[src/rtl/dbus_ctrl_if.sv]
// rtl/dbus_ctrl_if.sv - data-bus req/gnt/rvalid channel between dbus_ctrl and its slave
interface dbus_ctrl_if;
    logic        dbus_req_o;
    logic        dbus_we_o;
    logic [31:0] dbus_addr_o;
    logic [3:0]  dbus_sel_o;
    logic [31:0] dbus_wdata_o;
    logic        dbus_gnt_i;
    logic        dbus_rvalid_i;
    logic [31:0] dbus_rdata_i;

    modport master (
        output dbus_req_o, dbus_we_o, dbus_addr_o, dbus_sel_o, dbus_wdata_o,
        input  dbus_gnt_i, dbus_rvalid_i, dbus_rdata_i
    );

    modport slave (
        input  dbus_req_o, dbus_we_o, dbus_addr_o, dbus_sel_o, dbus_wdata_o,
        output dbus_gnt_i, dbus_rvalid_i, dbus_rdata_i
    );
endinterface

[src/rtl/dbus_ctrl.sv]
// rtl/dbus_ctrl.sv - MEM-stage data-bus master: single-cycle access to req/gnt/rvalid with stall and timeout
module dbus_ctrl #(
    parameter int unsigned TIMEOUT = 255
) (
    input  logic            clk,
    input  logic            rst,
    input  logic            mem_ce_i,
    input  logic            mem_we_i,
    input  logic [31:0]     mem_addr_i,
    input  logic [3:0]      mem_sel_i,
    input  logic [31:0]     mem_data_i,
    output logic [31:0]     mem_data_o,
    input  logic            stall_i,
    output logic            stallreq_o,
    output logic            err_o,
    dbus_ctrl_if.master     dbus
);

    typedef enum logic [1:0] {IDLE, REQ, WAIT, DONE} state_t;

    state_t     state, state_nxt;
    logic [7:0] cnt;
    logic       timeout_hit;
    logic       abort;
    logic       rd_capture;

    // >= rather than == so a grant on the last REQ cycle still times out in WAIT
    assign timeout_hit = (cnt >= 8'(TIMEOUT - 1));

    assign abort = ((state == REQ)  && !dbus.dbus_gnt_i    && timeout_hit) ||
                   ((state == WAIT) && !dbus.dbus_rvalid_i && timeout_hit);

    assign rd_capture = ((state == REQ) && dbus.dbus_gnt_i && !dbus.dbus_we_o && dbus.dbus_rvalid_i) ||
                        ((state == WAIT) && dbus.dbus_rvalid_i);

    assign stallreq_o = rst && ((state == REQ) || (state == WAIT) || ((state == IDLE) && mem_ce_i));

    always_ff @(posedge clk) begin
        if (!rst) state <= IDLE;
        else      state <= state_nxt;
    end

    always_comb begin
        state_nxt = state;
        case (state)
            IDLE: if (mem_ce_i) state_nxt = REQ;
            REQ: begin
                if (dbus.dbus_gnt_i) begin
                    if (dbus.dbus_we_o || dbus.dbus_rvalid_i) state_nxt = DONE;
                    else                                      state_nxt = WAIT;
                end else if (timeout_hit) begin
                    state_nxt = DONE;
                end
            end
            WAIT: if (dbus.dbus_rvalid_i || timeout_hit) state_nxt = DONE;
            DONE: if (!stall_i) state_nxt = IDLE;
            default: state_nxt = IDLE;
        endcase
    end

    always_ff @(posedge clk) begin
        if (!rst) begin
            dbus.dbus_req_o   <= 1'b0;
            dbus.dbus_we_o    <= 1'b0;
            dbus.dbus_addr_o  <= 32'h0;
            dbus.dbus_sel_o   <= 4'h0;
            dbus.dbus_wdata_o <= 32'h0;
            mem_data_o        <= 32'h0;
            err_o             <= 1'b0;
            cnt               <= 8'h0;
        end else begin
            err_o <= abort;
            if ((state == IDLE) && mem_ce_i) begin
                dbus.dbus_req_o   <= 1'b1;
                dbus.dbus_we_o    <= mem_we_i;
                dbus.dbus_addr_o  <= {mem_addr_i[31:2], 2'b00};
                dbus.dbus_sel_o   <= mem_sel_i;
                dbus.dbus_wdata_o <= mem_data_i;
                cnt               <= 8'h0;
            end
            if ((state == REQ) || (state == WAIT)) cnt <= cnt + 8'd1;
            if ((state == REQ) && (dbus.dbus_gnt_i || abort)) dbus.dbus_req_o <= 1'b0;
            if (rd_capture)  mem_data_o <= dbus.dbus_rdata_i;
            else if (abort)  mem_data_o <= 32'h0;
        end
    end

endmodule
[src/flat_wrapper.sv]
// flat-port wrapper written by rule: the top's interface ports become plain ports
module dbus_ctrl_flat 
#(
    parameter int unsigned TIMEOUT = 255
)
  (clk, rst, mem_ce_i, mem_we_i, mem_addr_i, mem_sel_i, mem_data_i, mem_data_o, stall_i, stallreq_o, err_o, dbus_dbus_req_o, dbus_dbus_we_o, dbus_dbus_addr_o, dbus_dbus_sel_o, dbus_dbus_wdata_o, dbus_dbus_gnt_i, dbus_dbus_rvalid_i, dbus_dbus_rdata_i);
  dbus_ctrl_if dbus_i ();
  input  logic clk;
  input  logic rst;
  input  logic mem_ce_i;
  input  logic mem_we_i;
  input  logic [31:0] mem_addr_i;
  input  logic [3:0] mem_sel_i;
  input  logic [31:0] mem_data_i;
  output logic [31:0] mem_data_o;
  input  logic stall_i;
  output logic stallreq_o;
  output logic err_o;
  output wire logic [$bits(dbus_i.dbus_req_o)-1:0] dbus_dbus_req_o;
  output wire logic [$bits(dbus_i.dbus_we_o)-1:0] dbus_dbus_we_o;
  output wire logic [$bits(dbus_i.dbus_addr_o)-1:0] dbus_dbus_addr_o;
  output wire logic [$bits(dbus_i.dbus_sel_o)-1:0] dbus_dbus_sel_o;
  output wire logic [$bits(dbus_i.dbus_wdata_o)-1:0] dbus_dbus_wdata_o;
  input wire logic [$bits(dbus_i.dbus_gnt_i)-1:0] dbus_dbus_gnt_i;
  input wire logic [$bits(dbus_i.dbus_rvalid_i)-1:0] dbus_dbus_rvalid_i;
  input wire logic [$bits(dbus_i.dbus_rdata_i)-1:0] dbus_dbus_rdata_i;
  assign dbus_dbus_req_o = dbus_i.dbus_req_o;
  assign dbus_dbus_we_o = dbus_i.dbus_we_o;
  assign dbus_dbus_addr_o = dbus_i.dbus_addr_o;
  assign dbus_dbus_sel_o = dbus_i.dbus_sel_o;
  assign dbus_dbus_wdata_o = dbus_i.dbus_wdata_o;
  assign dbus_i.dbus_gnt_i = dbus_dbus_gnt_i;
  assign dbus_i.dbus_rvalid_i = dbus_dbus_rvalid_i;
  assign dbus_i.dbus_rdata_i = dbus_dbus_rdata_i;
  dbus_ctrl #(.TIMEOUT(TIMEOUT)) u_core (.clk(clk), .rst(rst), .mem_ce_i(mem_ce_i), .mem_we_i(mem_we_i), .mem_addr_i(mem_addr_i), .mem_sel_i(mem_sel_i), .mem_data_i(mem_data_i), .mem_data_o(mem_data_o), .stall_i(stall_i), .stallreq_o(stallreq_o), .err_o(err_o), .dbus(dbus_i));
endmodule
[config.mk]
export PLATFORM = asap7
export DESIGN_NAME = dbus_ctrl_flat
export DESIGN_NICKNAME = d
export VERILOG_FILES = /design/src/rtl/dbus_ctrl_if.sv /design/src/rtl/dbus_ctrl.sv /design/src/flat_wrapper.sv
export SDC_FILE = /design/constraint.sdc
export NUM_CORES = 1
export LEC_CHECK = 0
export BUFFER_PORTS_ARGS = -buffer_cell BUFx4_ASAP7_75t_R
export CAP_MARGIN = 20
export CORE_ASPECT_RATIO = 0.7
export CORE_MARGIN = 1
export CORE_UTILIZATION = 50
export CORNER = BC
export CTS_BUF_LIST = BUFx4_ASAP7_75t_R BUFx8_ASAP7_75t_R
export CTS_CLUSTER_SIZE = 20
export DETAILED_ROUTE_END_ITERATION = 10
export HOLD_SLACK_MARGIN = 3.0
export PLACE_DENSITY = 0.83
export RECOVER_POWER = 50
export SYNTH_ARGS = -nofsm -noshare
export SYNTH_HDL_FRONTEND = slang
export SYNTH_SLANG_ARGS = --single-unit
[constraint.sdc]
# times in ps, capacitances in fF
create_clock -name clk -period 360 [get_ports clk]
set_input_delay 72 -clock clk [delete_from_list [all_inputs] [get_ports clk]]
set_output_delay 72 -clock clk [all_outputs]
set_load 1 [all_outputs]
## Word-level counts from Yosys, hierarchy flattened

Index checks and enable logic that the tools add are counted.

| storage, ports and cells | value |
|---|---|
| bits in registers | 111 |
| output and inout port bits | 104 |
| logic and storage cells | 56 |
| input port bits | 107 |

| operators by class | value |
|---|---|
| order comparisons | 1 |
| reduce and logical (&&, ||, !) cells | 26 |
| bitwise operators | 1 |
| mux-type cells | 11 |
| equality and inequality tests | 7 |
| add/sub/neg operators | 1 |

Operators with widths:

| cell | count |
|---|---|
| 32-bit two-way mux | 2 |
| 8-bit two-way mux | 2 |
| 1-bit logical AND | 11 |
| 2-bit two-way mux | 5 |
| 8-bit by 1-bit adder with 8-bit output (second input constant) | 1 |
| 8-bit greater-or-equal comparator (second input constant) | 1 |
| 2-bit case mux with 4 select lines | 1 |
| 1-bit logical OR | 7 |
| 2-bit inequality test (second input constant) | 3 |
| 2-bit equality test (second input constant) | 2 |
| 4-bit AND reduction | 1 |
| 2-bit nonzero test | 2 |
| 1-bit zero test | 3 |
| 3-bit by 2-bit inequality test with 1-bit output (second input constant) | 1 |
| 2-bit by 1-bit equality test with 1-bit output (second input constant) | 1 |
| 2-bit zero test | 1 |
| 2-bit OR reduction | 1 |
| 1-bit two-way mux | 1 |
| 1-bit inverter | 1 |

## Longest topological paths before layout

Gate-level depths: netlist of run 1.

| depth | value |
|---|---|
| depth after elaboration | 7 |
| mapped depth | 7 |

## Worst setup path before layout of run 1

Ideal clock, no wire load.

| timing | value |
|---|---|
| kind | input to output |
| start point | in rst |
| end point | out stallreq_o |
| path buffers | 2 |
| data required time | 288.0 ps |
| setup slack | 156.3 ps |
| stages | 3 |
| arrival | 131.7 ps |
| cell sequence | BUFx2 BUFx2 AND2x2 |

| on the way | value |
|---|---|
| longest elaborated chain between the ends | 1 |

Ends and longest elaborated chain:

| item | RTL line | source |
|---|---|---|
| start: declaration | flat_wrapper.sv:9 | `input logic rst;` |
| 1-bit logical AND | dbus_ctrl.sv:36 | `assign stallreq_o = rst && ((state == REQ) \|\| (state == WAIT) \|\| ((state == IDLE) && mem_ce_i));` |
| end: declaration | flat_wrapper.sv:17 | `output logic stallreq_o;` |

Every way passes these cells.

## Worst setup path after layout of run 1

| timing | value |
|---|---|
| start point | reg u_core.state[1] |
| end point | out stallreq_o |

| on the way | value |
|---|---|
| longest elaborated chain between the ends | 4 |
| elaborated cells between the ends (all ways) | 7 |
| those cells by class | eq/ne (2); reduce/logical (5) |

Ends and longest elaborated chain:

| item | RTL line | source |
|---|---|---|
| start: declaration | dbus_ctrl.sv:21 | `state_t state, state_nxt;` |
| start signal: assignment | dbus_ctrl.sv:40 | `else state <= state_nxt;` |
| 2-bit by 1-bit equality test with 1-bit output, or another cell as far along | dbus_ctrl.sv:36 |  |
| 1-bit logical OR or 1-bit logical AND (tied branches) | dbus_ctrl.sv:36 |  |
| 1-bit logical OR * | dbus_ctrl.sv:36 |  |
| 1-bit logical AND * | dbus_ctrl.sv:36 |  |

Every way passes the cells marked *; elsewhere a longest branch is shown, timed or not.

==> results of run 1 <==
-- cell usage after synthesis (4+ instances only) --
cell type / n / area share, %
AND3x1: 6 / 0.83
OA211x2: 69 / 13
OR2x2: 67 / 9.2
AND2x2: 4 / 0.55
DFFHQNx1: 111 / 51
INVx1: 108 / 7.4
OA21x2: 7 / 1.1
AO21x1: 4 / 0.55
AO32x1: 34 / 6.3
OR3x1: 8 / 1.1
BUFx2: 31 / 3.6
BUFx6f: 5 / 1.1
-- area by class of cell --
class	instances	area (µm²)	share of cell area [%]
clock buffers	10	1.021	1.198
tie cells	2	0.08748	0.1027
inverters	110	4.870	5.714
repair buffers	210	21.43	25.15
clock inverters	4	0.2916	0.3422
multi-input cells	219	23.17	27.19
well taps	68	1.983	2.327
flip-flops and latches	111	32.37	37.98
-- worst paths after layout --
check,end,slack [ps],depth (start not counted)
worst min register to register,u_core.dbus.dbus_req_o,41,1
worst min-delay path,u_core.mem_data_o[17],41,2
worst max-delay path,stallreq_o,74,4
worst max register to register,u_core.mem_data_o[18],116,5
-- power breakdown --
part | switching (mW) | internal [mW] | total, mW
logic | 0.271 | 0.391 | 0.663
clock network | 0.146 | 0.0726 | 0.219
registers | 0.0446 | 0.654 | 0.699
-- sequential cells by signal, indices dropped and copies added (netlist names) --
name and flops:
u_core.dbus.dbus_we_o 1, u_core.dbus.dbus_req_o 1, u_core.cnt 8, u_core.err_o 1, u_core.state 2, u_core.dbus.dbus_addr_o 30
u_core.dbus.dbus_wdata_o 32, u_core.mem_data_o 32, u_core.dbus.dbus_sel_o 4
-- critical path, delay by kind of cell, from the launching register on --
kind                      cells  cell delay, ps
DFF                           1              65
xor gates and xnor gates      1              38
AOI/OAI and AO/OA             1              25
buffers and inverters         1              18
and+or+nand+nor               1              18
-- through the flow --
stage	hold WS [ps]	utilization (%)	setup slack, ps	power, mW
2_1_floorplan	39.13	-	156.3	1.150
3_3_place_gp	40.54	68.25	101.9	1.373
3_5_place_dp	40.49	68.25	98.63	1.382
4_1_cts	39.16	69.32	72.67	1.587
5_1_grt	37.94	69.32	67.45	1.629
6_report	40.53	69.32	74.14	1.580
-- logic make-up after synthesis --
family	after synthesis
buffers and inverters	146
AO/OA/AOI/OAI	121
flip-flops	111
AND/OR/NAND/NOR	95
XOR/XNOR	3
other	1
-- metal layers --
| metal | share of wire [%] | track usage [%] | vias up | wire (µm) |
|---|---|---|---|---|
| M7 | 0 | 0 | - | 0 |
| M6 | 0 | 0 | 0 | 0 |
| M5 | 7.0 | 4.113 | 0 | 100 |
| M4 | 12 | 5.163 | 127 | 173 |
| M3 | 43 | 17.35 | 353 | 611 |
| M2 | 38 | 21.35 | 2489 | 534 |
| M1 | - | - | 1939 | - |
-- layout by cell type (no fill, tap or decap), drive strengths merged --
cell,instances
OAI21,3
AND3,6
AOI21,1
NOR2,2
AO21,4
OR4,3
BUF,220
OR2,67
OA21,7
NOR3,2
XNOR2,1
OAI22,1
AND4,1
NAND2,2
AOI211,2
OR3,8
TIELO,2
XOR2,2
AO32,34
OA211,69
DFFHQN,111
AND2,4
INV,114
==> results.json, run 1 <==
{
  "status": "finished, final reports clean",
  "p_leak_nw": 56.26,
  "start_util_pct": 51.60,
  "track_usage_pct": 9.701,
  "first_pass_iters": 4,
  "cp-start-kind": "flop",
  "slew_headroom_pct": 65.87,
  "fin_skew_ps": 3.361,
  "synthAdderAreaFrac_pct": 0,
  "synth-seq-area-share_pct": 51.02,
  "vias_per_cell": 6.687,
  "slew_viol_final": 0,
  "wl_per_cell_um": 1.935,
  "synth-compound-area-share_pct": 22.13,
  "grt_max_degree": 64,
  "clk_path_buf_depth": 2,
  "synth_comb_area_leader": "compound AO/OA/AOI/OAI gates",
  "grt.overflow.total": 0,
  "syn_inst": 477,
  "place.gp.congestion": 0.5654,
  "syn-cell-area_um2": 63.44,
  "synthArstFlopShare_pct": 0,
  "die_w_um": 15.46,
  "synth_area_per_cell_um2": 0.1330,
  "criticalPathCategory": "reg2out",
  "finalNonFillerCells": 734,
  "n_antenna_cell": 0,
  "grt_pass1_wl_um": 2257,
  "die_y_um": 11.42,
  "worstMarginPinSlew_ps": 109.2,
  "ant_nets": 0,
  "crit_arrival_ps": 214,
  "drc_errors": 0,
  "max_freq_ghz": 3.498,
  "fin_crit_ps": 285.9,
  "required_ps": 288,
  "synthFlopType": "DFFHQNx1",
  "cts_root_buf": "BUFx4",
  "grt_setup_unrepaired": "no",
  "setup_violations": 0,
  "worstSetupEndpointType": "primary output",
  "h-tree-depth": 3,
  "cts.clk_slew.worst_paths_ps": 23,
  "clock_latency_ps": 49,
  "cts_resized": 0,
  "rows": 34,
  "timing.rr.start": "u_core.state[0]",
  "cts_sinks": 111,
  "cp_slowest_stage_delay_ps": 65,
  "dieArea_um2": 176.6,
  "dp_hpwl_um": 1076,
  "io_buffers": 206,
  "ys_ff_latch": 111,
  "grt_pass1_vias": 4695,
  "p_per_area_nw_per_um2": 18540,
  "vias": 4908,
  "hold_viol_final": 0,
  "cap_violations": 0,
  "synth-simple-area-share_pct": 13.63,
  "design_area_um2": 85.22,
  "pin_count": 211,
  "fillers": 651,
  "layout.nets": 770,
  "tns_ps": 0,
  "finalCritPeriodShare_pct": 79.41,
  "synth_warnings": 1,
  "cts_setup_buffers": 0,
  "synth.distinct_cells": 26,
  "hold_start": "dbus_dbus_rdata_i[17]",
  "wirelength_um": 1420,
  "drive_above_1_share_pct": 56.61,
  "yosys.area_share.xor_xnor_pct": 0.7584,
  "path_cells": "XOR2x2, AO21x1, AND2x2, BUFx4",
  "drt_iter0_markers": 93,
  "crit_fanout": 9,
  "hold_buffers": 0,
  "area_growth_pct": 34.34,
  "core-area_um2": 122.9,
  "cp_slowest_cell": "DFFHQNx1",
  "cp-startpoint": "u_core.state[1]",
  "cts_made_buffers": 9,
  "place_area_um2": 83.91,
  "dp.cells": 720,
  "cts_tree": "done",
  "hold_path_class": "in2reg",
  "vdd_drop_max_uv": 5789
}
Note: power is estimated with default switching activity, not from simulation.
==> inputs of run 2 (changes only) <==
--- a/config.mk
+++ b/config.mk
@@ -5,17 +5,18 @@
 export SDC_FILE = /design/constraint.sdc
 export NUM_CORES = 1
 export LEC_CHECK = 0
+export ABC_AREA = 1
 export BUFFER_PORTS_ARGS = -buffer_cell BUFx4_ASAP7_75t_R
 export CAP_MARGIN = 20
 export CORE_ASPECT_RATIO = 0.7
 export CORE_MARGIN = 1
-export CORE_UTILIZATION = 50
+export CORE_UTILIZATION = 48
 export CORNER = BC
 export CTS_BUF_LIST = BUFx4_ASAP7_75t_R BUFx8_ASAP7_75t_R
 export CTS_CLUSTER_SIZE = 20
 export DETAILED_ROUTE_END_ITERATION = 10
 export HOLD_SLACK_MARGIN = 3.0
-export PLACE_DENSITY = 0.83
+export PLACE_DENSITY = 0.8
 export RECOVER_POWER = 50
 export SYNTH_ARGS = -nofsm -noshare
 export SYNTH_HDL_FRONTEND = slang
==> constraint.sdc (replaced) <==
# times in ps, capacitances in fF
create_clock -name clk -period 250 [get_ports clk]
set_input_delay 50 -clock clk [delete_from_list [all_inputs] [get_ports clk]]
set_output_delay 50 -clock clk [all_outputs]
set_load 1 [all_outputs]
==> results.json, run 2 <==
{
  "tns_ps": 0,
  "synth.distinct_cells": 29,
  "status": "finished, final reports clean",
  "vias": 5326,
  "cts_tree": "done",
  "track_usage_pct": 9.209,
  "area_growth_pct": 29.75,
  "p_leak_nw": 65.54,
  "rows": 38,
  "ant_nets": 0,
  "core-area_um2": 153.5,
  "seq_area_um2": 32.38,
  "cp_slowest_cell": "DFFHQNx2",
  "crit_arrival_ps": 191,
  "wl_per_cell_um": 1.911,
  "dieArea_um2": 213.1,
  "drive_above_1_share_pct": 54.90,
  "criticalPathCategory": "reg2out",
  "cts_sinks": 111,
  "grt.overflow.total": 0,
  "worstSetupEndpointType": "primary output",
  "p_per_area_nw_per_um2": 25100,
  "cts_made_buffers": 9,
  "pin_count": 211,
  "fillers": 764,
  "start_util_pct": 49.43,
  "crit_fanout": 6,
  "hold_viol_final": 0,
  "die_y_um": 12.52,
  "worstMarginPinSlew_ps": 114.8,
  "h-tree-depth": 3,
  "cp-start-kind": "flop",
  "drc_errors": 0,
  "synth.most_common_cell": "OA21x2",
  "synth-seq-area-share_pct": 42.67,
  "place.gp.congestion": 0.5572,
  "hold_buffers": 0,
  "synth_area_per_cell_um2": 0.1336,
  "vias_per_cell": 6.333,
  "clk_path_buf_depth": 2,
  "synthArstFlopShare_pct": 0,
  "fin_crit_ps": 241.3,
  "critPathTopFamily": "flip-flops",
  "grt_setup_unrepaired": "no",
  "timing.final.ws_setup_ps": 8.713,
  "first_pass_iters": 4,
  "slew_viol_final": 0,
  "syn-cell-area_um2": 75.86,
  "slew_headroom_pct": 64.11,
  "post-route-util_pct": 64.14,
  "pre_cts_ws_ps": 42.04,
  "drt_iter0_markers": 61,
  "cts_root_buf": "BUFx4",
  "io_buffers": 206,
  "cap_violations": 0,
  "synthFlopType": "DFFHQNx1",
  "wirelength_um": 1607,
  "total_power_mw": 2.471,
  "path_cells": "XOR2x2, NOR2x2, NOR2x1, BUFx4",
  "whs_ps": 17.24,
  "syn_inst": 568,
  "synth_top_cell_by_area": "DFFHQNx1",
  "max_freq_ghz": 4.144,
  "grt_pass1_wl_um": 2506,
  "final_common_cell": "BUFx4",
  "cts.clk_slew.worst_paths_ps": 23,
  "dp_hpwl_um": 1240,
  "path_buf_inv": 1,
  "die_w_um": 17.03,
  "synthTopCellsByCount": "OA21x2 (137), INVx1 (113), DFFHQNx1 (111)",
  "yosys-top-cells-area": "DFFHQNx1 (43%), OA21x2 (18%), NAND3x1 (7.6%)",
  "clock_latency_ps": 50,
  "synth_top_area_share_pct": 42.67,
  "finalCritPeriodShare_pct": 96.51,
  "ys_ff_latch": 111,
  "grt_pass1_vias": 5264,
  "multiInputGateArea_um2": 34.51,
  "fin_skew_ps": 3.739,
  "grt_max_degree": 74,
  "vdd_drop_max_uv": 7194,
  "layout.nets": 869,
  "mostFrequentLayoutCells": "BUFx4 (217), OA21x2 (137), INVx1 (113)",
  "required_ps": 200,
  "hold_path_class": "in2reg",
  "cp_slowest_stage_delay_ps": 55,
  "top_regs": "u_core.dbus.dbus_wdata_o x32, u_core.mem_data_o x32, u_core.dbus.dbus_addr_o x30",
  "setup_violations": 0,
  "n_antenna_cell": 0,
  "synth_warnings": 1
}
run 2: cell types whose count changed after synthesis, sizes merged, moves of 3 or more:
cell,before,now
AND3,6,3
AO32,34,0
AOI21,1,35
BUF,36,39
INV,110,116
NAND2,2,48
NAND3,0,36
NOR2,2,19
OA21,7,137
OA211,69,2
OAI21,3,6
OR2,67,0
OR3,8,0
run 2: final timing paths:
check	cells after the start	startpoint	slack (ps)	end
setup / recovery	4	u_core.state[0]	9	stallreq_o
hold reg to reg	2	u_core.cnt[7]	47	u_core.cnt[7]
setup reg to reg	8	u_core.state[0]	37	u_core.mem_data_o[17]
hold / removal	2	mem_addr_i[24]	17	u_core.dbus.dbus_addr_o[24]
run 2: per-stage QoR:
stage	area, µm²	instances
floorplan	75.90	569
global placement	96.81	824
detailed placement	96.81	824
CTS	98.27	838
global route	98.43	841
finish	98.43	841
run 2: kinds of logic after synthesis:
| group | share of synthesized area [%] |
|---|---|
| AOI/OAI and AO/OA | 25.81 |
| buffers and inverters | 11.86 |
| and+or+nand+nor | 19.18 |
| DFF | 42.67 |
| xor gates and xnor gates | 0.4228 |
| other | 0.05766 |
run 2: per-layer routing:
metal,up-vias,global-route usage (%),wire (µm)
M7,-,0,0
M6,0,0,0
M5,2,3.532,97
M4,111,7.402,279
M3,341,15.78,656
M2,2705,19.19,573
M1,2167,-,-
run 2: area by class of cell:
cell class / instances / share of cell area [%]
sequential: 111 / 32.90
inverter: 116 / 5.273
timing repair buffer: 221 / 23.02
multi-input combinational: 301 / 35.06
tie: 2 / 0.08888
clock inverter: 3 / 0.2666
tap: 76 / 2.252
clock buffer: 11 / 1.141
run 2: what timing repair did:
action                     in CTS  in global routing
pin swaps                       1                  1
setup endpoints to repair       1                  1
setup buffers                   0                  3
gates resized for setup         2                  0
run 2: power by group:
group | switching, mW | internal, mW | total, mW
combinational | 0.525 | 0.619 | 1.14
clock | 0.214 | 0.113 | 0.328
sequential | 0.0553 | 0.943 | 0.999
total | 0.795 | 1.68 | 2.47
run 2: worst reg2reg max path: stages, from the launching register on:
cell      delay, ps
DFFHQNx2         54
BUFx2            22
INVx1            16
NAND3x1          14
NAND2x1          15
NAND2x2          29
BUFx6f           27
NAND3x1          12
AOI21x1          10
==> inputs of run 3 (changes only) <==
--- a/config.mk
+++ b/config.mk
@@ -10,13 +10,15 @@
 export CAP_MARGIN = 20
 export CORE_ASPECT_RATIO = 0.7
 export CORE_MARGIN = 1
-export CORE_UTILIZATION = 48
+export CORE_UTILIZATION = 40
 export CORNER = BC
 export CTS_BUF_LIST = BUFx4_ASAP7_75t_R BUFx8_ASAP7_75t_R
+export CTS_CLUSTER_DIAMETER = 40
 export CTS_CLUSTER_SIZE = 20
 export DETAILED_ROUTE_END_ITERATION = 10
+export GPL_TIMING_DRIVEN = 0
 export HOLD_SLACK_MARGIN = 3.0
-export PLACE_DENSITY = 0.8
+export PLACE_DENSITY = 0.69
 export RECOVER_POWER = 50
 export SYNTH_ARGS = -nofsm -noshare
 export SYNTH_HDL_FRONTEND = slang
==> results.json, run 3 (synthesis gave the netlist of run 2 again) <==
{
  "whs_ps": 16.97,
  "n_antenna_cell": 0,
  "setup_violations": 0,
  "io_buffers": 206,
  "cp-start-kind": "flop",
  "cts_made_buffers": 9,
  "cts_tree": "done",
  "crit_arrival_ps": 187,
  "vias_per_cell": 6.248,
  "clk_path_buf_depth": 2,
  "total_power_mw": 2.548,
  "pin_count": 211,
  "drt_iter0_markers": 99,
  "criticalPathCategory": "reg2out",
  "cts_sinks": 111,
  "dp.cells": 859,
  "top_regs": "u_core.dbus.dbus_wdata_o x32, u_core.mem_data_o x32, u_core.dbus.dbus_addr_o x30",
  "dieArea_um2": 249.6,
  "worstSetupEndpointType": "primary output",
  "status": "finished, final reports clean",
  "place_area_um2": 99.38,
  "core-area_um2": 186.2,
  "vias": 5473,
  "grt_pass1_vias": 5344,
  "die_y_um": 13.52,
  "reg2reg_setup_slack_ps": 50,
  "vdd_drop_max_uv": 8798,
  "max_freq_ghz": 4.219,
  "design_area_um2": 101.1,
  "p_per_area_nw_per_um2": 25190,
  "cap_violations": 0,
  "first_pass_iters": 4,
  "p_leak_nw": 67.52,
  "slew_viol_final": 0,
  "dp_hpwl_um": 1373,
  "wirelength_um": 1686,
  "worstMarginPinSlew_ps": 55.24,
  "grt.overflow.total": 0,
  "hold_viol_final": 0,
  "track_usage_pct": 8.285,
  "start_util_pct": 40.75,
  "slew_headroom_pct": 82.74,
  "grt_setup_unrepaired": "no",
  "fin_skew_ps": 3.518,
  "die_w_um": 18.46,
  "clock_latency_ps": 50,
  "area_growth_pct": 33.33,
  "layout.nets": 894,
  "rows": 42,
  "final_common_cell": "BUFx4",
  "cts_root_buf": "BUFx4",
  "finalCritPeriodShare_pct": 94.81,
  "fin_crit_ps": 237.0,
  "h-tree-depth": 3,
  "crit_fanout": 8,
  "ant_nets": 0,
  "wl_per_cell_um": 1.925,
  "mostFrequentLayoutCells": "BUFx4 (217), OA21x2 (137), INVx1 (113)",
  "drc_errors": 0,
  "place.gp.congestion": 0.5618,
  "grt_pass1_wl_um": 2655,
  "required_ps": 200,
  "grt_max_degree": 18,
  "hold_path_class": "in2reg",
  "cts.clk_slew.worst_paths_ps": 23,
  "tns_ps": 0,
  "drive_above_1_share_pct": 56.31,
  "finalNonFillerCells": 876
}
[run 3: cell type report]
cell class                 count  area [µm²]
fill                         915       85.02
multi-input combinational    301       34.51
sequential                   111       32.37
timing repair buffer         207       21.10
inverter                     116       5.190
buffer                        39       3.776
tap                           84       2.449
clock buffer                  12       1.298
clock inverter                 4      0.3645
tie                            2     0.08748
[run 3: per-layer routing]
metal	global-route usage, %	wire length (µm)
M3	13.62	675
M6	0	0
M2	19.08	681
M5	2.639	79
M7	0	0
M4	5.795	250
[run 3: repair_timing]
action                     CTS  global route
setup endpoints to repair    1             0
setup buffers                1             0
gates resized for setup      1             0
hold buffers                 0             0
[run 3: metrics by stage]
step	setup slack [ps]	util [%]
2_1_floorplan	77.54	-
3_3_place_gp	47.15	53.38
3_5_place_dp	47.21	53.38
4_1_cts	10.43	54.35
5_1_grt	5.262	54.33
6_report	12.97	54.33
[run 3: final timing paths]
path	start	end	cells past startpoint
worst max-delay path	u_core.state[1]	stallreq_o	5
worst max register to register	u_core.state[1]	u_core.mem_data_o[23]	8
worst min-delay path	mem_addr_i[15]	u_core.dbus.dbus_addr_o[15]	2
worst min register to register	u_core.cnt[7]	u_core.cnt[7]	2
[run 3: critical path, cell delays in order, from the launching register on]
cell      delay, ps
DFFHQNx1         41
BUFx6f           18
XOR2x2           29
NOR2x2           13
NOR2x1           13
BUFx4            21
[run 3: power by group]
part | total [mW] | switching [mW] | leakage (nW) | internal, mW
logic | 1.19 | 0.545 | 48.2 | 0.646
registers | 0.993 | 0.0497 | 18.0 | 0.943
clock network | 0.364 | 0.229 | 1.27 | 0.135
total | 2.55 | 0.824 | 67.5 | 1.72
